This design was run with modified .lib files in place of the original ASAP7 PDK's. Gate delays, capacitances and power were changed (see the excerpt below), so these are not the results of the original ASAP7. The PDK's .lef, .gds and wire RC files are unchanged.

==> config.mk <==
export PLATFORM = asap7
export DESIGN_NAME = pwm_breath_ctrl
export DESIGN_NICKNAME = d
export VERILOG_FILES = /design/src/rtl/pwm_breath_ctrl.sv
export SDC_FILE = /design/constraint.sdc
export NUM_CORES = 1
export LEC_CHECK = 0
export ABC_AREA = 1
export ABC_CLOCK_PERIOD_IN_PS = 240
export BC_NLDM_LIB_FILES = /design/modified/asap7sc7p5t_AO_RVT_FF_nldm_211120.lib /design/modified/asap7sc7p5t_INVBUF_RVT_FF_nldm_220122.lib /design/modified/asap7sc7p5t_OA_RVT_FF_nldm_211120.lib /design/modified/asap7sc7p5t_SIMPLE_RVT_FF_nldm_211120.lib /design/modified/asap7sc7p5t_SEQ_RVT_FF_nldm_220123.lib
export BUFFER_PORTS_ARGS = -buffer_cell BUFx2_ASAP7_75t_R
export CORE_AREA = 1.2 1.2 10.3 12.3
export CORNER = BC
export DETAILED_ROUTE_END_ITERATION = 7
export DIE_AREA = 0 0 11.5 13.5
export PLACE_DENSITY_LB_ADDON = 0.25
export SYNTH_ARGS = -nofsm -noshare
export SYNTH_HDL_FRONTEND = slang
export SYNTH_SLANG_ARGS = --single-unit
==> constraint.sdc <==
# times in ps, capacitances in fF
create_clock -name clk_in_i -period 240 [get_ports clk_in_i]
set_input_delay 60 -clock clk_in_i [delete_from_list [all_inputs] [get_ports clk_in_i]]
set_output_delay 60 -clock clk_in_i [all_outputs]
set_load 3 [all_outputs]
==> src/rtl/pwm_breath_ctrl.sv <==
// pwm_breath_ctrl: prescaled PWM sequencer with valid/ready config shadowed to period boundaries.
// Define PWM_BREATH_EN to build the breathe (duty ramp up/down) mode; otherwise fixed duty only.
module pwm_breath_ctrl #(
   parameter int unsigned PRESCALE  = 10,
   parameter int unsigned CNT_WIDTH = 8
) (
   input  logic                 clk_in_i,
   input  logic                 rst_i,
   input  logic                 start_i,
   input  logic                 stop_i,
   input  logic                 cfg_valid_i,
   output logic                 cfg_ready_o,
   input  logic [CNT_WIDTH-1:0] cfg_period_i,
   input  logic [CNT_WIDTH-1:0] cfg_duty_i,
   input  logic [CNT_WIDTH-1:0] cfg_step_i,
   input  logic                 cfg_mode_i,
   output logic                 pwm_o,
   output logic                 busy_o,
   output logic                 period_end_o,
   output logic [CNT_WIDTH-1:0] duty_o
);

   localparam int unsigned     PreW   = (PRESCALE > 1) ? $clog2(PRESCALE) : 1;
   localparam logic [PreW-1:0] PreMax = PreW'(PRESCALE - 1);

   typedef enum logic [2:0] {
      StIdle,
      StRunFix,
      StRunUp,
      StRunDown,
      StDrain
   } state_e;

   state_e               state_q, state_d;
   logic [PreW-1:0]      pre_q, pre_d;
   logic [CNT_WIDTH-1:0] cnt_q, cnt_d;
   logic [CNT_WIDTH-1:0] duty_cur_q, duty_cur_d;
   logic [CNT_WIDTH-1:0] per_q, per_d;
   logic [CNT_WIDTH-1:0] ceil_q, ceil_d;
   logic                 mode_q, mode_d;
   logic                 pend_valid_q, pend_valid_d;
   logic [CNT_WIDTH-1:0] pend_per_q, pend_per_d;
   logic [CNT_WIDTH-1:0] pend_duty_q, pend_duty_d;
   logic                 pend_mode_q, pend_mode_d;
   logic                 pwm_q, pwm_d;
   logic                 period_end_q, period_end_d;

   logic                 tick;
   logic                 at_period_end;
   logic                 accept;
   logic                 apply_cfg;
   logic                 start_ok;
   logic                 in_mode;
   state_e               ramp_state;
   logic [CNT_WIDTH-1:0] ramp_duty;

   assign tick          = (state_q != StIdle) && (pre_q == PreMax);
   assign at_period_end = tick && (cnt_q == per_q);
   assign accept        = cfg_valid_i && !pend_valid_q;
   // Pending words land immediately when idle, otherwise only on a period boundary.
   assign apply_cfg     = pend_valid_q && ((state_q == StIdle) || at_period_end);
   assign start_ok      = start_i && !stop_i;

`ifdef PWM_BREATH_EN
   logic [CNT_WIDTH-1:0] step_q, step_d;
   logic [CNT_WIDTH-1:0] pend_step_q, pend_step_d;
   logic [CNT_WIDTH:0]   ramp_sum;

   assign in_mode = cfg_mode_i;

   always_comb begin
      step_d      = apply_cfg ? pend_step_q : step_q;
      pend_step_d = accept ? cfg_step_i : pend_step_q;
      ramp_sum    = {1'b0, duty_cur_q} + {1'b0, step_q};
      ramp_state  = state_q;
      ramp_duty   = duty_cur_q;
      case (state_q)
         StRunUp: begin
            // Sum is one bit wider so an overflowing step still clamps to the ceiling.
            if (ramp_sum >= {1'b0, ceil_q}) begin
               ramp_state = StRunDown;
               ramp_duty  = ceil_q;
            end else begin
               ramp_duty = ramp_sum[CNT_WIDTH-1:0];
            end
         end
         StRunDown: begin
            if (duty_cur_q <= step_q) begin
               ramp_state = StRunUp;
               ramp_duty  = '0;
            end else begin
               ramp_duty = duty_cur_q - step_q;
            end
         end
         default: ;
      endcase
   end

   always_ff @(posedge clk_in_i or posedge rst_i) begin
      if (rst_i) begin
         step_q      <= '0;
         pend_step_q <= '0;
      end else begin
         step_q      <= step_d;
         pend_step_q <= pend_step_d;
      end
   end
`else
   logic unused_breath_cfg;
   assign unused_breath_cfg = ^{cfg_mode_i, cfg_step_i};
   assign in_mode           = 1'b0;
   assign ramp_state        = state_q;
   assign ramp_duty         = duty_cur_q;
`endif

   always_comb begin
      state_d      = state_q;
      pre_d        = pre_q;
      cnt_d        = cnt_q;
      duty_cur_d   = duty_cur_q;
      per_d        = per_q;
      ceil_d       = ceil_q;
      mode_d       = mode_q;
      pend_valid_d = pend_valid_q;
      pend_per_d   = pend_per_q;
      pend_duty_d  = pend_duty_q;
      pend_mode_d  = pend_mode_q;
      period_end_d = at_period_end;

      if (accept) begin
         pend_valid_d = 1'b1;
         pend_per_d   = cfg_period_i;
         pend_duty_d  = cfg_duty_i;
         pend_mode_d  = in_mode;
      end
      if (apply_cfg) begin
         pend_valid_d = 1'b0;
         per_d        = pend_per_q;
         ceil_d       = pend_duty_q;
         mode_d       = pend_mode_q;
      end

      if ((state_q == StIdle) || tick) begin
         pre_d = '0;
      end else begin
         pre_d = pre_q + 1'b1;
      end

      if (tick) begin
         cnt_d = at_period_end ? '0 : cnt_q + 1'b1;
      end

      unique case (state_q)
         StIdle: begin
            if (start_ok) begin
               state_d = mode_d ? StRunUp : StRunFix;
               cnt_d   = '0;
            end
            if (apply_cfg || start_ok) begin
               duty_cur_d = mode_d ? '0 : ceil_d;
            end
         end
         StRunFix, StRunUp, StRunDown: begin
            if (at_period_end) begin
               if (apply_cfg) begin
                  state_d    = mode_d ? StRunUp : StRunFix;
                  duty_cur_d = mode_d ? '0 : ceil_d;
               end else begin
                  state_d    = ramp_state;
                  duty_cur_d = ramp_duty;
               end
            end
            if (stop_i) begin
               state_d = StDrain;
            end
         end
         StDrain: begin
            if (at_period_end) begin
               state_d = StIdle;
               if (apply_cfg) begin
                  duty_cur_d = mode_d ? '0 : ceil_d;
               end
            end
         end
         default: begin
            state_d = StIdle;
         end
      endcase

      // Computed from next-state values so pwm_o always matches the registered cnt/duty pair.
      pwm_d = (state_d != StIdle) && (cnt_d < duty_cur_d);
   end

   always_ff @(posedge clk_in_i or posedge rst_i) begin
      if (rst_i) begin
         state_q      <= StIdle;
         pre_q        <= '0;
         cnt_q        <= '0;
         duty_cur_q   <= '0;
         per_q        <= '0;
         ceil_q       <= '0;
         mode_q       <= 1'b0;
         pend_valid_q <= 1'b0;
         pend_per_q   <= '0;
         pend_duty_q  <= '0;
         pend_mode_q  <= 1'b0;
         pwm_q        <= 1'b0;
         period_end_q <= 1'b0;
      end else begin
         state_q      <= state_d;
         pre_q        <= pre_d;
         cnt_q        <= cnt_d;
         duty_cur_q   <= duty_cur_d;
         per_q        <= per_d;
         ceil_q       <= ceil_d;
         mode_q       <= mode_d;
         pend_valid_q <= pend_valid_d;
         pend_per_q   <= pend_per_d;
         pend_duty_q  <= pend_duty_d;
         pend_mode_q  <= pend_mode_d;
         pwm_q        <= pwm_d;
         period_end_q <= period_end_d;
      end
   end

   assign cfg_ready_o  = !pend_valid_q;
   assign pwm_o        = pwm_q;
   assign busy_o       = (state_q != StIdle);
   assign period_end_o = period_end_q;
   assign duty_o       = duty_cur_q;

endmodule

==> asap7_excerpts/config.mk <==
# Some lines of asap7/config.mk
# A value set with ?= is a default, which the design's own settings replace.
export DONT_USE_CELLS          = *x1p*_ASAP7* *xp*_ASAP7*
export DONT_USE_CELLS          += SDF* ICG*
export IO_PLACER_H             ?= M4
export IO_PLACER_V             ?= M5
export PLACE_DENSITY ?= 0.60
export MIN_ROUTING_LAYER       ?= M2
export MIN_CLK_ROUTING_LAYER   ?= M4
export MAX_ROUTING_LAYER       ?= M7
==> asap7_excerpts/tech.lef <==
# Some lines of asap7/lef/asap7_tech_1x_201209.lef
LAYER M2
  TYPE ROUTING ;
  DIRECTION HORIZONTAL ;
  WIDTH 0.018 ;
  PITCH 0.045 0.036 ;
END M2
LAYER M3
  TYPE ROUTING ;
  DIRECTION VERTICAL ;
  PITCH 0.036 ;
  WIDTH 0.018 ;
END M3
LAYER M4
  TYPE ROUTING ;
  DIRECTION HORIZONTAL ;
  PITCH 0.048 ;
  WIDTH 0.024 ;
END M4
LAYER M5
  TYPE ROUTING ;
  DIRECTION VERTICAL ;
  PITCH 0.048 ;
  WIDTH 0.024 ;
END M5
LAYER M6
  TYPE ROUTING ;
  DIRECTION HORIZONTAL ;
  PITCH 0.064 ;
  WIDTH 0.032 ;
END M6
LAYER M7
  TYPE ROUTING ;
  DIRECTION VERTICAL ;
  PITCH 0.064 ;
  WIDTH 0.032 ;
  TYPE ROUTING ;
  DIRECTION VERTICAL ;
END M7
# Some lines of asap7/lef/asap7sc7p5t_28_R_1x_220121a.lef
SITE asap7sc7p5t
  CLASS CORE ;
  SIZE 0.054 BY 0.270 ;
END asap7sc7p5t
==> asap7_excerpts/setRC.tcl <==
# Some lines of asap7/setRC.tcl
# Resistance in kohm and capacitance in fF, per um of wire. Final timing uses extracted values instead.
set_layer_rc -layer M2 -resistance 4.62311E-02 -capacitance 1.84542E-01
set_layer_rc -layer M3 -resistance 3.63251E-02 -capacitance 1.53955E-01
set_layer_rc -layer M4 -resistance 2.03083E-02 -capacitance 1.89434E-01
set_layer_rc -layer M5 -resistance 1.93005E-02 -capacitance 1.71593E-01
set_layer_rc -layer M6 -resistance 1.18619E-02 -capacitance 1.76146E-01
set_layer_rc -layer M7 -resistance 1.25311E-02 -capacitance 1.47030E-01
set_wire_rc -signal -resistance 3.23151E-02 -capacitance 1.73323E-01
set_wire_rc -clock -resistance 5.13971E-02 -capacitance 1.44549E-01
==> asap7_excerpts/modified/cells.lib <==
/* modified .lib: these are not the original PDK's values */
/* An excerpt, not the whole library; the values are the modified ones that the flow read. It holds,
   for a selection of cell families, the type with the most total area after synthesis (run 1). It
   also covers part of the worst setup path after synthesis (run 1). Delay tables are given for some
   arcs of that path, cut to the rows and columns near its slews and loads. The other tables are
   samples, cut to their first index points. Units and nominal conditions, the same in each file,
   are given once. Everything else is left out. */
/* /design/modified/asap7sc7p5t_AO_RVT_FF_nldm_211120.lib (modified) */
library (asap7sc7p5t_AO_RVT_FF_nldm_211120) {
  delay_model : table_lookup;
  capacitive_load_unit (1,ff);
  leakage_power_unit : "1pW";
  time_unit : "1ps";
  voltage_unit : "1V";
  nom_voltage : 0.77;
  lu_table_template (delay_template_7x7_x1) {
    variable_1 : input_net_transition;
    variable_2 : total_output_net_capacitance;
  }
  cell (AO21x1_ASAP7_75t_R) {
    area : 0.08748;
    leakage_power () {
      value : 54.13;
    }
    pin (Y) {
      direction : output;
      function : "(A1 * A2) + (B)";
    }
    pin (A1) {
      direction : input;
      capacitance : 0.632408;
    }
    pin (A2) {
      direction : input;
      capacitance : 0.646856;
    }
    pin (B) {
      direction : input;
      capacitance : 0.647152;
    }
  }
  cell (AOI21x1_ASAP7_75t_R) {
    area : 0.11664;
    pin (Y) {
      direction : output;
      function : "(!A1 * !B) + (!A2 * !B)";
      timing () {
        related_pin : "A2";
        timing_sense : negative_unate;
        timing_type : combinational;
        cell_rise (delay_template_7x7_x1) {
          index_1 ("10, 20");
          index_2 ("0.72, 1.44, 2.88, 5.76");
          values ( \
            "9.12648, 11.0893, 14.9352, 22.5354", \
            "11.0079, 13.2757, 17.4334, 25.1087" \
          );
        }
      }
    }
    pin (A1) {
      direction : input;
      capacitance : 1.26459;
    }
    pin (A2) {
      direction : input;
      capacitance : 1.11157;
    }
    pin (B) {
      direction : input;
      capacitance : 1.26645;
    }
  }
}
/* /design/modified/asap7sc7p5t_INVBUF_RVT_FF_nldm_220122.lib (modified) */
library (asap7sc7p5t_INVBUF_RVT_FF_nldm_211120) {
  lu_table_template (delay_template_7x7_x1) {
    variable_1 : input_net_transition;
    variable_2 : total_output_net_capacitance;
  }
  cell (BUFx2_ASAP7_75t_R) {
    area : 0.0729;
    leakage_power () {
      value : 50.4476;
    }
    pin (Y) {
      direction : output;
      function : "A";
    }
    pin (A) {
      direction : input;
      capacitance : 0.582812;
    }
  }
  cell (BUFx6f_ASAP7_75t_R) {
    area : 0.1458;
    pin (Y) {
      direction : output;
      function : "A";
      timing () {
        related_pin : "A";
        timing_sense : positive_unate;
        timing_type : combinational;
        cell_rise (delay_template_7x7_x1) {
          index_1 ("5, 10, 20");
          index_2 ("5.76, 11.52, 23.04");
          values ( \
            "9.65873, 11.8619, 15.9082", \
            "10.834, 13.018, 17.0627", \
            "12.7501, 14.9435, 19.0128" \
          );
        }
      }
    }
    pin (A) {
      direction : input;
      capacitance : 1.34649;
    }
  }
  cell (INVx1_ASAP7_75t_R) {
    area : 0.04374;
    leakage_power () {
      value : 19.8959;
    }
    pin (Y) {
      direction : output;
      function : "!A";
    }
    pin (A) {
      direction : input;
      capacitance : 0.663205;
    }
  }
  cell (INVx3_ASAP7_75t_R) {
    area : 0.0729;
    pin (Y) {
      direction : output;
      function : "!A";
      timing () {
        related_pin : "A";
        timing_sense : negative_unate;
        timing_type : combinational;
        cell_rise (delay_template_7x7_x1) {
          index_1 ("40, 80");
          index_2 ("2.88, 5.76");
          values ( \
            "7.72321, 10.6407", \
            "10.3703, 14.3131" \
          );
        }
      }
    }
    pin (A) {
      direction : input;
      capacitance : 1.90067;
    }
  }
}
/* /design/modified/asap7sc7p5t_OA_RVT_FF_nldm_211120.lib (modified) */
library (asap7sc7p5t_OA_RVT_FF_nldm_211120) {
  lu_table_template (delay_template_7x7_x1) {
    variable_1 : input_net_transition;
    variable_2 : total_output_net_capacitance;
  }
  power_lut_template (power_template_7x7_x1) {
    variable_1 : input_transition_time;
    variable_2 : total_output_net_capacitance;
  }
  cell (OAI21x1_ASAP7_75t_R) {
    area : 0.11664;
    leakage_power () {
      value : 92.4903;
    }
    pin (Y) {
      direction : output;
      function : "(!A1 * !A2) + (!B)";
      timing () {
        related_pin : "A2";
        timing_sense : negative_unate;
        timing_type : combinational;
        cell_rise (delay_template_7x7_x1) {
          index_1 ("10, 20");
          index_2 ("0.72, 1.44");
          values ( \
            "8.18115, 9.95239", \
            "9.87874, 11.902" \
          );
        }
      }
      internal_power () {
        related_pin : "B";
        when : "(!A1 * A2)";
        rise_power (power_template_7x7_x1) {
          index_1 ("5, 10, 20");
          index_2 ("0.72, 1.44, 2.88");
          values ( \
            "0.354181, 0.36103, 0.370555", \
            "0.345977, 0.350109, 0.358841", \
            "0.346075, 0.349211, 0.352478" \
          );
        }
      }
    }
    pin (A1) {
      direction : input;
      capacitance : 1.1029;
    }
    pin (A2) {
      direction : input;
      capacitance : 0.960239;
    }
    pin (B) {
      direction : input;
      capacitance : 1.22721;
    }
  }
}
/* /design/modified/asap7sc7p5t_SIMPLE_RVT_FF_nldm_211120.lib (modified) */
library (asap7sc7p5t_SIMPLE_RVT_FF_nldm_250407) {
  lu_table_template (delay_template_7x7) {
    variable_1 : input_net_transition;
    variable_2 : total_output_net_capacitance;
  }
  power_lut_template (power_template_7x7) {
    variable_1 : input_transition_time;
    variable_2 : total_output_net_capacitance;
  }
  cell (AND3x1_ASAP7_75t_R) {
    area : 0.08748;
    cell_leakage_power : 46.4273;
    leakage_power () {
      value : 46.4273;
    }
    pin (Y) {
      direction : output;
      function : "(A * B * C)";
      timing () {
        related_pin : "A";
        timing_sense : positive_unate;
        timing_type : combinational;
        cell_rise (delay_template_7x7) {
          index_1 ("5, 10, 20");
          index_2 ("0.72, 1.44");
          values ( \
            "13.1482, 15.2851", \
            "14.1964, 16.3214", \
            "16.2742, 18.4104" \
          );
        }
      }
    }
    pin (A) {
      direction : input;
      capacitance : 0.705588;
    }
    pin (B) {
      direction : input;
      capacitance : 0.661443;
    }
    pin (C) {
      direction : input;
      capacitance : 0.69705;
    }
  }
  cell (MAJx2_ASAP7_75t_R) {
    area : 0.13122;
    cell_leakage_power : 129.735;
    leakage_power () {
      value : 129.735;
    }
    pin (Y) {
      direction : output;
      function : "(A * B) + (A * C) + (B * C)";
      timing () {
        related_pin : "A";
        timing_sense : positive_unate;
        timing_type : combinational;
        cell_rise (delay_template_7x7) {
          index_1 ("5, 10");
          index_2 ("1.44, 2.88, 5.76");
          values ( \
            "14.4014, 16.6295, 20.4411", \
            "15.653, 17.8777, 21.68" \
          );
        }
      }
    }
    pin (A) {
      direction : input;
      capacitance : 0.613883;
    }
    pin (B) {
      direction : input;
      capacitance : 1.16315;
    }
    pin (C) {
      direction : input;
      capacitance : 1.00167;
    }
  }
  cell (NAND2x1_ASAP7_75t_R) {
    area : 0.08748;
    cell_leakage_power : 51.8462;
    leakage_power () {
      value : 51.8462;
    }
    pin (Y) {
      direction : output;
      function : "(!A) + (!B)";
    }
    pin (A) {
      direction : input;
      capacitance : 0.992662;
    }
    pin (B) {
      direction : input;
      capacitance : 0.994106;
    }
  }
  cell (NAND2x2_ASAP7_75t_R) {
    area : 0.1458;
    pin (Y) {
      direction : output;
      function : "(!A) + (!B)";
      timing () {
        related_pin : "A";
        timing_sense : negative_unate;
        timing_type : combinational;
        cell_rise (delay_template_7x7) {
          index_1 ("5, 10");
          index_2 ("2.88, 5.76");
          values ( \
            "10.4975, 14.7272", \
            "12.2888, 16.5455" \
          );
        }
      }
    }
    pin (A) {
      direction : input;
      capacitance : 1.93116;
    }
    pin (B) {
      direction : input;
      capacitance : 2.04402;
    }
  }
  cell (NOR2x1_ASAP7_75t_R) {
    area : 0.08748;
    cell_leakage_power : 24.7714;
    leakage_power () {
      value : 24.7714;
    }
    pin (Y) {
      direction : output;
      function : "(!A * !B)";
      timing () {
        related_pin : "A";
        timing_sense : negative_unate;
        timing_type : combinational;
        cell_fall (delay_template_7x7) {
          index_1 ("10, 20");
          index_2 ("0.72, 1.44, 2.88, 5.76");
          values ( \
            "5.93221, 7.19362, 9.61842, 14.3658", \
            "7.53795, 9.13696, 11.8187, 16.5953" \
          );
        }
      }
      internal_power () {
        related_pin : "B";
        rise_power (power_template_7x7) {
          index_1 ("5, 10");
          index_2 ("0.72, 1.44");
          values ( \
            "0.524499, 0.536621", \
            "0.511023, 0.521075" \
          );
        }
      }
    }
    pin (A) {
      direction : input;
      capacitance : 1.50343;
    }
    pin (B) {
      direction : input;
      capacitance : 1.52378;
    }
  }
  cell (OR3x1_ASAP7_75t_R) {
    area : 0.08748;
    pin (Y) {
      direction : output;
      function : "(A) + (B) + (C)";
      timing () {
        related_pin : "B";
        timing_sense : positive_unate;
        timing_type : combinational;
        cell_fall (delay_template_7x7) {
          index_1 ("5, 10");
          index_2 ("0.72, 1.44, 2.88");
          values ( \
            "12.6832, 14.3757, 17.1862", \
            "13.3814, 15.0695, 17.8766" \
          );
        }
      }
    }
    pin (A) {
      direction : input;
      capacitance : 0.614473;
    }
    pin (B) {
      direction : input;
      capacitance : 0.576396;
    }
    pin (C) {
      direction : input;
      capacitance : 0.607492;
    }
  }
  cell (OR4x1_ASAP7_75t_R) {
    area : 0.10206;
    cell_leakage_power : 68.2901;
    leakage_power () {
      value : 68.2901;
    }
    pin (Y) {
      direction : output;
      function : "(A) + (B) + (C) + (D)";
    }
    pin (A) {
      direction : input;
      capacitance : 0.617514;
    }
    pin (B) {
      direction : input;
      capacitance : 0.576826;
    }
    pin (C) {
      direction : input;
      capacitance : 0.575594;
    }
    pin (D) {
      direction : input;
      capacitance : 0.592616;
    }
  }
  cell (TIEHIx1_ASAP7_75t_R) {
    area : 0.04374;
    cell_leakage_power : 0.717822;
    leakage_power () {
      value : 0.717822;
    }
    pin (H) {
      direction : output;
      function : "1";
    }
  }
  cell (XOR2x2_ASAP7_75t_R) {
    area : 0.16038;
    cell_leakage_power : 115.136;
    leakage_power () {
      value : 115.136;
    }
    pin (Y) {
      direction : output;
      function : "(A * !B) + (!A * B)";
      timing () {
        related_pin : "A";
        timing_sense : non_unate;
        timing_type : combinational;
        cell_rise (delay_template_7x7) {
          index_1 ("5, 10");
          index_2 ("1.44, 2.88, 5.76");
          values ( \
            "25.3486, 28.1855, 33.0148", \
            "26.9587, 29.8002, 34.6286" \
          );
        }
      }
    }
    pin (A) {
      direction : input;
      capacitance : 1.30453;
    }
    pin (B) {
      direction : input;
      capacitance : 1.41708;
    }
  }
}
/* /design/modified/asap7sc7p5t_SEQ_RVT_FF_nldm_220123.lib (modified) */
library (asap7sc7p5t_SEQ_RVT_FF_nldm_220123) {
  lu_table_template (delay_template_7x7) {
    variable_1 : input_net_transition;
    variable_2 : total_output_net_capacitance;
  }
  power_lut_template (passive_power_template_7x1) {
    variable_1 : input_transition_time;
  }
  cell (DFFASRHQNx1_ASAP7_75t_R) {
    area : 0.37908;
    leakage_power () {
      value : 99.1489;
    }
    pin (QN) {
      direction : output;
      function : "IQN";
      timing () {
        related_pin : "CLK";
        timing_sense : non_unate;
        timing_type : rising_edge;
        cell_rise (delay_template_7x7) {
          index_1 ("5, 10");
          index_2 ("0.72, 1.44, 2.88, 5.76");
          values ( \
            "23.2747, 25.4998, 29.1724, 35.2695", \
            "24.2292, 26.4606, 30.135, 36.2309" \
          );
        }
      }
    }
    pin (CLK) {
      direction : input;
      capacitance : 0.493089;
      internal_power () {
        when : "(!D * !RESETN * !SETN * !QN)";
        rise_power (passive_power_template_7x1) {
          index_1 ("5, 10");
          values ( \
            "0.270945, 0.267025" \
          );
        }
      }
    }
    pin (D) {
      direction : input;
      capacitance : 0.61096;
    }
    pin (RESETN) {
      direction : input;
      capacitance : 0.786851;
    }
    pin (SETN) {
      direction : input;
      capacitance : 1.14117;
    }
    ff (IQN,IQNN) {
      clear : "!SETN";
      clocked_on : "CLK";
      next_state : "!D";
      preset : "!RESETN";
    }
  }
}
The following results are with the modified .lib, not the original.
* Yosys cells after proc, flatten, opt, wreduce, memory -nomap -nowiden
Cells that the tools add are included.
** Word-level totals
- Input bits :: 30
- Output and inout bits :: 12
- Flip-flop bits (word level) :: 59
** Cells by class
- Mux-type cells :: 21
- Reduce and logical (&&, ||, !) cells :: 17
- Add/sub/neg operators :: 2
- Equality and inequality tests :: 6
- $lt $le $gt $ge :: 1
** Operator list (count)
- 8-bit 2-to-1 mux :: 9
- 8-bit case mux with 2 select lines :: 1
- 3-bit 2-to-1 mux :: 5
- 3-bit case mux with 3 select lines :: 1
- 8-bit by 1-bit adder with 8-bit output, second input constant :: 1
- 8-bit equality test :: 1
- 8-bit less-than comparator :: 1
- 3-bit by 2-bit equality test with 1-bit output, second input constant :: 2
- 1-bit logical AND :: 6
- 3-bit nonzero test :: 2
- 4-bit by 1-bit adder with 4-bit output, second input constant :: 1
- 4-bit equality test, second input constant :: 1
- 4-bit 2-to-1 mux :: 1
- 4-bit OR reduction :: 1
- 3-bit by 1-bit equality test with 1-bit output, second input constant :: 1
- 3-bit equality test, second input constant :: 1
- 3-bit zero test :: 1
- 1-bit logical OR :: 3
- 1-bit 2-to-1 mux :: 3
- 3-bit OR reduction :: 1
- 1-bit zero test :: 2
- 2-bit 2-to-1 mux :: 1
- 2-bit nonzero test :: 1

* Depth between registers and ports, before layout
Gate-level depths: netlist (run 1).
- Depth in word-level cells :: 13
- Depth in mapped cells :: 20

* Worst setup path after synthesis (run 1)
No wires, ideal clock.
- Path kind :: reg-to-reg
- Start :: register state_q[1], in the netlist ramp_state[1]
- End :: register pwm_q, in the netlist pwm_o
- Library setup time :: 3.3 ps
- Arrival time :: 217.5 ps
- Setup slack :: 19.2 ps
- Cell stages (with the launch flop) :: 17
- Clock period less this slack :: 220.8 ps
- Required time :: 236.7 ps
- Cell sequence :: DFFASRHQNx1 -> INVx2 -> OR3x1 -> BUFx6f -> NAND2x2 -> OR3x2 -> NOR2x2 -> OAI21x1 -> BUFx6f -> OAI21x1 -> INVx3 -> OAI21x1 -> AOI21x1 -> NOR2x1 -> OR4x1 -> OAI21x1 -> NOR2x1
** Between the ends
- Longest elaborated chain between the ends :: 13
- Elaborated cells on any way between the ends :: 34
- Those cells by class :: order compare: 1; eq/ne: 4; mux: 18; reduce/logical: 11
** RTL lines
- start: declaration :: RTL line 34 : state_e state_q, state_d;
- start signal: assignment :: RTL line 196 : state_q <= StIdle;
- start signal: assignment :: RTL line 210 : state_q <= state_d;
- parallel branches: the longest is 12 deep, another holds 8-bit less-than comparator
- 1-bit logical AND (*) :: RTL line 191 : pwm_d = (state_d != StIdle) && (cnt_d < duty_cur_d);
- via pwm_d :: RTL line 45 : logic pwm_q, pwm_d;
- end signal: assignment :: RTL line 221 : pwm_q <= pwm_d;
- end: declaration :: RTL line 45
Mark *: on every way through the listed nets, which the timed path passes.
A chain may end at the register's enable or synchronous reset.

* Worst setup path after layout (run 1)
- Start :: register pre_q[0]
- End :: register pwm_q, in the netlist pwm_o
** Between the ends
- Longest elaborated chain between the ends :: 13
- Elaborated cells on any way between the ends :: 27
- Those cells by class :: order compare: 1; eq/ne: 1; mux: 18; reduce/logical: 7
** RTL lines
- start: declaration :: RTL line 35 : logic [PreW-1:0] pre_q, pre_d;
- start signal: assignment :: RTL line 211 : pre_q <= pre_d;
- 4-bit equality test (*) :: RTL line 57 : assign tick = (state_q != StIdle) && (pre_q == PreMax);
- 1-bit logical AND (*) :: RTL line 57
- parallel branches: the longest is 10 deep, another holds 8-bit less-than comparator
- 1-bit logical AND (*) :: RTL line 191
- via pwm_d :: RTL line 45
Marked as above.

* Cells and area after synthesis (run 1), for the excerpt's cell types
** Cells by type
- DFFASRHQNx1 :: count 59, total area 22.366 um2
- NOR2x1 :: count 102, total area 8.923 um2
- OAI21x1 :: count 34, total area 3.966 um2
- INVx1 :: count 78, total area 3.412 um2
- AO21x1 :: count 31, total area 2.712 um2
- NAND2x1 :: count 20, total area 1.750 um2
- AND3x1 :: count 18, total area 1.575 um2
- AOI21x1 :: count 13, total area 1.516 um2
- OR4x1 :: count 11, total area 1.123 um2
- BUFx2 :: count 10, total area 0.729 um2
- BUFx6f :: count 3, total area 0.437 um2
- NAND2x2 :: count 3, total area 0.437 um2
- OR3x1 :: count 4, total area 0.350 um2
- XOR2x2 :: count 1, total area 0.160 um2
- INVx3 :: count 2, total area 0.146 um2
- MAJx2 :: count 1, total area 0.131 um2
- TIEHIx1 :: count 1, total area 0.044 um2
- types not in the excerpt (13) :: count 32, total area 3.178 um2
- total :: count 423, total area 52.955 um2

* Slew, load and delay along the worst setup path after synthesis (run 1)
No wires, ideal clock.
** Launch
- Path kind :: reg-to-reg
- Clock arrival at the launching flip-flop :: 0.0 ps
** Arcs
- DFFASRHQNx1 :: arc CLK -> QN, transitions rise -> rise, slew at the input 0.0 ps, load 2.62 fF, arc delay 27.6 ps, output arrival 27.6 ps
- INVx2 :: arc A -> Y, transitions rise -> fall, slew at the input 16.3 ps, load 1.73 fF, arc delay 4.3 ps, output arrival 31.8 ps
- OR3x1 :: arc B -> Y, transitions fall -> fall, slew at the input 5.0 ps, load 1.34 fF, arc delay 14.1 ps, output arrival 46.0 ps
- BUFx6f :: arc A -> Y, transitions fall -> fall, slew at the input 7.7 ps, load 9.84 fF, arc delay 12.1 ps, output arrival 58.1 ps
- NAND2x2 :: arc A -> Y, transitions fall -> rise, slew at the input 8.8 ps, load 3.99 fF, arc delay 13.5 ps, output arrival 71.6 ps
- OR3x2 :: arc A -> Y, transitions rise -> rise, slew at the input 18.7 ps, load 3.07 fF, arc delay 11.7 ps, output arrival 83.3 ps
- NOR2x2 :: arc B -> Y, transitions rise -> fall, slew at the input 7.9 ps, load 4.06 fF, arc delay 7.0 ps, output arrival 90.3 ps
- OAI21x1 :: arc A2 -> Y, transitions fall -> rise, slew at the input 11.8 ps, load 1.35 fF, arc delay 10.1 ps, output arrival 100.4 ps
- BUFx6f :: arc A -> Y, transitions rise -> rise, slew at the input 13.4 ps, load 11.66 fF, arc delay 13.7 ps, output arrival 114.1 ps
- OAI21x1 :: arc B -> Y, transitions rise -> fall, slew at the input 11.4 ps, load 9.38 fF, arc delay 24.0 ps, output arrival 138.1 ps
- INVx3 :: arc A -> Y, transitions fall -> rise, slew at the input 42.8 ps, load 4.41 fF, arc delay 9.5 ps, output arrival 147.6 ps
- OAI21x1 :: arc A1 -> Y, transitions rise -> fall, slew at the input 11.5 ps, load 1.11 fF, arc delay 7.1 ps, output arrival 154.7 ps
- AOI21x1 :: arc A2 -> Y, transitions fall -> rise, slew at the input 10.8 ps, load 2.12 fF, arc delay 13.1 ps, output arrival 167.8 ps
- NOR2x1 :: arc A -> Y, transitions rise -> fall, slew at the input 19.9 ps, load 1.67 fF, arc delay 9.5 ps, output arrival 177.3 ps
- OR4x1 :: arc C -> Y, transitions fall -> fall, slew at the input 10.7 ps, load 2.96 fF, arc delay 22.3 ps, output arrival 199.6 ps
- OAI21x1 :: arc A1 -> Y, transitions fall -> rise, slew at the input 13.9 ps, load 1.45 fF, arc delay 11.4 ps, output arrival 211.0 ps
- NOR2x1 :: arc A -> Y, transitions rise -> fall, slew at the input 14.7 ps, load 0.61 fF, arc delay 6.5 ps, output arrival 217.5 ps
** At the end point
- Arrival time :: 217.5 ps
- Required time :: 236.7 ps
- Setup slack :: 19.2 ps

The following results are with the modified .lib, not the original.
==> results.md, run 1 <==
* Crit path kind: flop to flop
* Post-Synthesis Cells at 423
* Sw frac at 50.3%
* Core Util, Final at 64.1%
* Clock buffer depth at 2
* Antenna Cells at 0
* P_leak at 19.2 nW
* Post-DP HPWL at 769 um
* Final ANT Viol Nets at 0
* Crit-path most repeated cell: OR4x1
* Final Max Slew Viols at 0
* Commonest non-fill, non-tap cell in the layout: NOR2x1
* Vias per cell at 6.01
* Fin nets at 555
* Final min period at 233 ps
* Final wirelength at 958 um
* First-pass GRT wire length at 1610 um
* 1st-iter DRT viols at 16
* Sequential share of power at 27.8%
* Congestion Overflow GR at 0
* Setup crit end kind: flop
* DRC viols at 0
* Clock tree root buffer cell: BUFx4
* Clk slew on worst S/H paths at 11 ps
* RSZ-0062 raised after global routing: no
* Most frequent cells in the layout: NOR2x1, INVx1, DFFASRHQNx1, TIEHIx1, OAI21x1
* R2R Path Start: pre_q[0]
* Final GP Congestion at 0.583
* Final hold viol count at 0
* Family of cells with the greatest summed delay on the critical path: simple AND/OR/NAND/NOR gates
* Largest net degree at the start of global routing at 37
* Cell variety after synth at 30
* Synth area leaders: DFFASRHQNx1, NOR2x1, OAI21x1, INVx1, AO21x1
* I/O Pins at 42
* Area growth syn-to-layout at 17.9%
* Vias in the first global route at 3556
* Worst VDD drop at 7.74 mV
* Cells along the critical path: INVx3 -> NAND2x2 -> NOR2x2 -> NAND2x2 -> OR4x1 -> OR4x1 -> NAND2x1 -> OAI21x1 -> AOI21x1 -> NOR2x1 -> OR4x1 -> OAI21x1 -> NOR2x1
* IO buf count at 32
* Sequential share of the synthesized area at 42.2%
* Hold Crit Class: flop to flop
* Worst skew pair latency at 34 ps
* Die Ht at 13.5 um
* CP Launch Type: flop
* Fmax at 4300 MHz
* Net Switching at 0.000985 W
* Routed len/inst at 1.57 um
* Crit-path slowest cell: DFFASRHQNx1
* CP Launch Point: pre_q[0]
* CTS Buf Count at 9
* Async SR Flop Fraction at 100%
* Fin cells at 610
* Cell Rows at 40
* CP peak stage delay at 32 ps
* Die Area at 155 sq um
* Yosys top cell by area: DFFASRHQNx1
* # resized after CTS at 0
* Max-slew headroom at 68.6%
* Num Clock Sinks at 59
* Vias at 3665
* Initial Util at 54.4%
* Share of the synthesized area in the top cell type at 42.2%
* Final setup TNS at 0 ps
* Die Span X at 11.5 um
* Syn_area_per_cell at 0.125 sq um
* Ys flop type: DFFASRHQNx1
* CTS tree: built
* Worst Skew at 2.29 ps
* Worst slew pin tran at 101 ps
* Synth warnings at 1
* H-Tree Depth at 3
* Required @ worst endpoint at 270 ps
* Status: completed
* P per Cell Area at 31400 mW/mm^2
* CP arrival at 263 ps
* #FFs+latches synth at 59
* Count of final setup violators at 0
* Global router's overall resource usage at 8.00%
* Drt pass-1 iters at 4
* Buf/Inv on CP at 1
* Fin crit share at 96.9%
* Max-cap violations at 0
* Worst min-delay path startpoint: per_q[6]
* Int Power at 0.000975 W
* Gate power share at 56.2%
* Synth Cell Area at 53.0 sq um
* Share of cells above drive strength 1 at 17.0%
* Crit Path Max Fanout at 7
* Placed cells at 591
* Clock power frac at 16.1%
* Core Region at 97.4 sq um
[synthesized netlist by cell type (2+ instances only)]
cell	instances
AND2x2	3
AND3x1	18
AND4x1	2
AO21x1	31
AOI21x1	13
BUFx2	10
BUFx6f	3
DFFASRHQNx1	59
INVx1	78
INVx2	6
INVx3	2
NAND2x1	20
NAND2x2	3
NOR2x1	102
NOR2x2	2
OAI21x1	34
OR2x2	7
OR3x1	4
OR4x1	11
OR5x1	5
[power groups by stage]
stage          logic, W  registers, W  clock network [W]
2_1_floorplan  0.000955      0.000539                  0
3_3_place_gp    0.00108      0.000546                  0
3_5_place_dp    0.00109      0.000550                  0
4_1_cts         0.00109      0.000545           0.000319
5_1_grt         0.00116      0.000552           0.000331
6_report        0.00110      0.000544           0.000315
[final cells by class]
class / instances / area (sq um)
clock inverter: 2 / 0.160
multi-input combinational: 263 / 25.4
sequential: 59 / 22.4
tap: 80 / 2.33
fill: 568 / 35.0
timing repair buffer: 46 / 3.73
inverter: 87 / 4.01
clock buffer: 14 / 1.87
tie: 59 / 2.58
[logic make-up (layout without fill, tap and decap cells)]
family	after synthesis	after routing	share of synthesized area (%)
buf+inv	100	149	9.77
xor+xnor	1	1	0.303
flops	59	59	42.2
simple gates	179	179	30.9
other cells	1	59	0.0826
fa+ha+maj	1	1	0.248
compound gates	82	82	16.4
[metrics by stage]
step / cell area (sq um) / setup WS (ps) / hold WS (ps) / total power [W]
finish: 62.4 / 7.37 / 29.1 / 0.00196
global route: 62.4 / 1.39 / 29.7 / 0.00204
CTS: 62.1 / 4.00 / 28.9 / 0.00195
detailed placement: 60.1 / 6.21 / 28.8 / 0.00164
global placement: 60.1 / 8.21 / 28.4 / 0.00162
floorplan: 55.5 / 19.2 / 26.2 / 0.00149
[flip-flops by register name (all words and copies together), names as in the netlist]
name / cells
pwm_o: 1
cnt_q: 8
per_q: 8
period_end_o: 1
mode_q: 1
pend_per_q: 8
pend_valid_q: 1
ramp_state: 3
pre_q: 4
pend_duty_q: 8
duty_o: 8
ceil_q: 8
[path summary, 6_finish.rpt]
path | endpoint | cells past startpoint | slack, ps
max in group asynchronous | period_end_o | 3 | 137
worst max register to register | pwm_o | 13 | 7
worst min-delay path | per_q[6] | 1 | 29
worst max-delay path | pwm_o | 13 | 7
min in group asynchronous | ceil_q[2] | 2 | 49
worst min register to register | per_q[6] | 1 | 29
[worst reg2reg max path, delay by kind of cell (launching register included)]
family	cells	stage delay, ps
simple gates	9	148
buf+inv	1	7
compound gates	3	42
flops	1	32
[routing by layer]
| layer | up-vias | global-route usage [%] | wire length, um |
|---|---|---|---|
| M1 | 1469 | - | - |
| M2 | 2015 | 17.3 | 352 |
| M3 | 152 | 16.8 | 503 |
| M4 | 29 | 2.46 | 75 |
| M5 | 0 | 2.50 | 27 |
| M6 | 0 | 0 | 0 |
| M7 | - | 0 | 0 |
[timing repair]
item / 4_1_cts / 5_1_grt
hold endpoints to repair: 0 / 0
setup buffers: 0 / 3
hold buffers: 0 / 0
endpoints found under the setup margin: 0 / 1
Power figures use the tool's default switching activity.
==> run 2: changes to the inputs <==
--- a/config.mk
+++ b/config.mk
@@ -10,8 +10,8 @@
 export BC_NLDM_LIB_FILES = /design/modified/asap7sc7p5t_AO_RVT_FF_nldm_211120.lib /design/modified/asap7sc7p5t_INVBUF_RVT_FF_nldm_220122.lib /design/modified/asap7sc7p5t_OA_RVT_FF_nldm_211120.lib /design/modified/asap7sc7p5t_SIMPLE_RVT_FF_nldm_211120.lib /design/modified/asap7sc7p5t_SEQ_RVT_FF_nldm_220123.lib
 export BUFFER_PORTS_ARGS = -buffer_cell BUFx2_ASAP7_75t_R
-export CORE_AREA = 1.2 1.2 10.3 12.3
+export CORE_AREA = 1.2 1.2 14.6 17.5
 export CORNER = BC
 export DETAILED_ROUTE_END_ITERATION = 7
-export DIE_AREA = 0 0 11.5 13.5
+export DIE_AREA = 0 0 15.8 18.7
 export PLACE_DENSITY_LB_ADDON = 0.25
 export SYNTH_ARGS = -nofsm -noshare
==> constraint.sdc (replaced) <==
# times in ps, capacitances in fF
create_clock -name clk_in_i -period 240 [get_ports clk_in_i]
set_input_delay 24 -clock clk_in_i [delete_from_list [all_inputs] [get_ports clk_in_i]]
set_output_delay 24 -clock clk_in_i [all_outputs]
set_load 3 [all_outputs]
The following results are with the modified .lib, not the original.
==> results.md, run 2 (same netlist as run 1, synthesis figures left out) <==
* CP peak stage delay at 33 ps
* Initial Util at 24.9%
* WL M2 at 444 um
* Crit-path slowest cell: DFFASRHQNx1
* Antenna Cells at 0
* Fin crit share at 96.7%
* CTS tree: built
* Die Span X at 15.8 um
* Fin nets at 555
* Vias at 3724
* Clock power frac at 13.4%
* Required @ worst endpoint at 271 ps
* Num Clock Sinks at 59
* Sw frac at 53.6%
* Crit Path Max Fanout at 4
* Final setup TNS at 0 ps
* # resized after CTS at 0
* Post-DP Area at 61.3 sq um
* Worst setup margin at 7.85 ps
* Worst VDD drop at 4.70 mV
* 1st-iter DRT viols at 91
* I/O Pins at 42
* Setup crit end kind: flop
* Final min period at 232 ps
* Die Ht at 18.7 um
* M3 wire length at 601 um
* First-pass GRT wire length at 1810 um
* Worst skew pair latency at 35 ps
* Vias per cell at 5.75
* Post-DP HPWL at 907 um
* P_leak at 19.0 nW
* Routed M4 length at 54 um
* Final wirelength at 1140 um
* Count of final setup violators at 0
* IO buf count at 32
* Sequential share of power at 28.7%
* Global router's overall resource usage at 4.87%
* Status: completed
* Final GP Congestion at 0.569
* Gate power share at 57.9%
* CP Launch Type: flop
* Buf/Inv on CP at 1
* Drt pass-1 iters at 4
* Final Max Slew Viols at 0
* H-Tree Depth at 3
* Crit-path most repeated cell: NOR2x1
* Max-slew headroom at 65.5%
* Area growth syn-to-layout at 19.3%
* Final hold viol count at 0
* Fillers at 1070
* Clk slew on worst S/H paths at 14 ps
* Cell Rows at 59
* RSZ-0062 raised after global routing: no
* Share of cells above drive strength 1 at 17.0%
* CTS Buf Count at 9
* Clock buffer depth at 2
* CP arrival at 263 ps
* Most frequent cells in the layout: NOR2x1, INVx1, DFFASRHQNx1, TIEHIx1, OAI21x1
* Commonest non-fill, non-tap cell in the layout: NOR2x1
* Core Region at 212 sq um
* Vias in the first global route at 3674
* Worst slew pin tran at 110 ps
* Congestion Overflow GR at 0
* Final ANT Viol Nets at 0
* Cells along the critical path: INVx1 -> NOR2x1 -> OR2x2 -> NOR2x1 -> NAND2x2 -> OR3x1 -> OAI21x1 -> NOR2x1 -> NAND2x1 -> OAI21x1 -> AOI21x1 -> NOR2x1 -> OR4x1 -> OAI21x1 -> NOR2x1
* Routed len/inst at 1.76 um
* Hold Crit Class: primary input to flop
* Crit path kind: flop to flop
* Max-cap violations at 0
* Family of cells with the greatest summed delay on the critical path: simple AND/OR/NAND/NOR gates
* Post-CTS setup buffers at 0
* Worst Skew at 3.20 ps
* Fmax at 4310 MHz
* Die Area at 295 sq um
* P per Cell Area at 30400 mW/mm^2
* Net Switching at 0.00103 W
* Int Power at 0.000890 W
* Clock tree root buffer cell: BUFx4
* Largest net degree at the start of global routing at 35
* Hold Buf Count CTS at 0
* DRC viols at 0
* DP Worst Slack at 3.84 ps
* Design area at 63.2 sq um
[run 2: power groups by stage]
stage	clock, W	combinational, W	sequential [W]
after global placement	0	0.00110	0.000558
final	0.000257	0.00111	0.000551
after floorplan	0	0.000955	0.000539
after detailed placement	0	0.00110	0.000559
after global routing	0.000274	0.00117	0.000560
after CTS	0.000263	0.00111	0.000553
[run 2: area by class of cell]
class	instances	area [sq um]	area share, %
Multi-Input combinational cell	263	25.4	40.2
Sequential cell	59	22.4	35.4
Inverter	87	4.01	6.35
Timing Repair Buffer	46	3.85	6.09
Tap cell	118	3.44	5.45
Tie cell	59	2.58	4.08
Clock buffer	9	0.919	1.45
Clock inverter	7	0.642	1.02
[run 2: per-layer routing]
layer  GRT usage [%]  up-vias  share of wire, %
M7                 0        -                 0
M6                 0        0                 0
M5              1.87        0               3.5
M4              1.15       35               4.7
M3              10.6      126                53
M2              10.0     2094                39
M1                 -     1469                 -
[run 2: path summary, 6_finish.rpt]
check | end | start | cells past startpoint | slack, ps
worst min register to register | mode_q | mode_q | 1 | 29
worst max register to register | pwm_o | cnt_q[0] | 15 | 8
worst min-delay path | pend_per_q[5] | cfg_period_i[5] | 2 | 2
min in group asynchronous | pend_duty_q[1] | rst_i | 2 | 16
max in group asynchronous | cnt_q[4] | rst_i | 3 | 171
worst max-delay path | pwm_o | cnt_q[0] | 15 | 8
[run 2: stage by stage]
stage	util [%]	std cells	hold WS [ps]	power (W)
2_1_floorplan	-	481	26.2	0.00149
3_3_place_gp	28.8	629	27.6	0.00165
3_5_place_dp	28.8	629	27.9	0.00166
4_1_cts	29.6	645	1.74	0.00192
5_1_grt	29.7	648	0.712	0.00200
6_report	29.7	648	2.21	0.00192
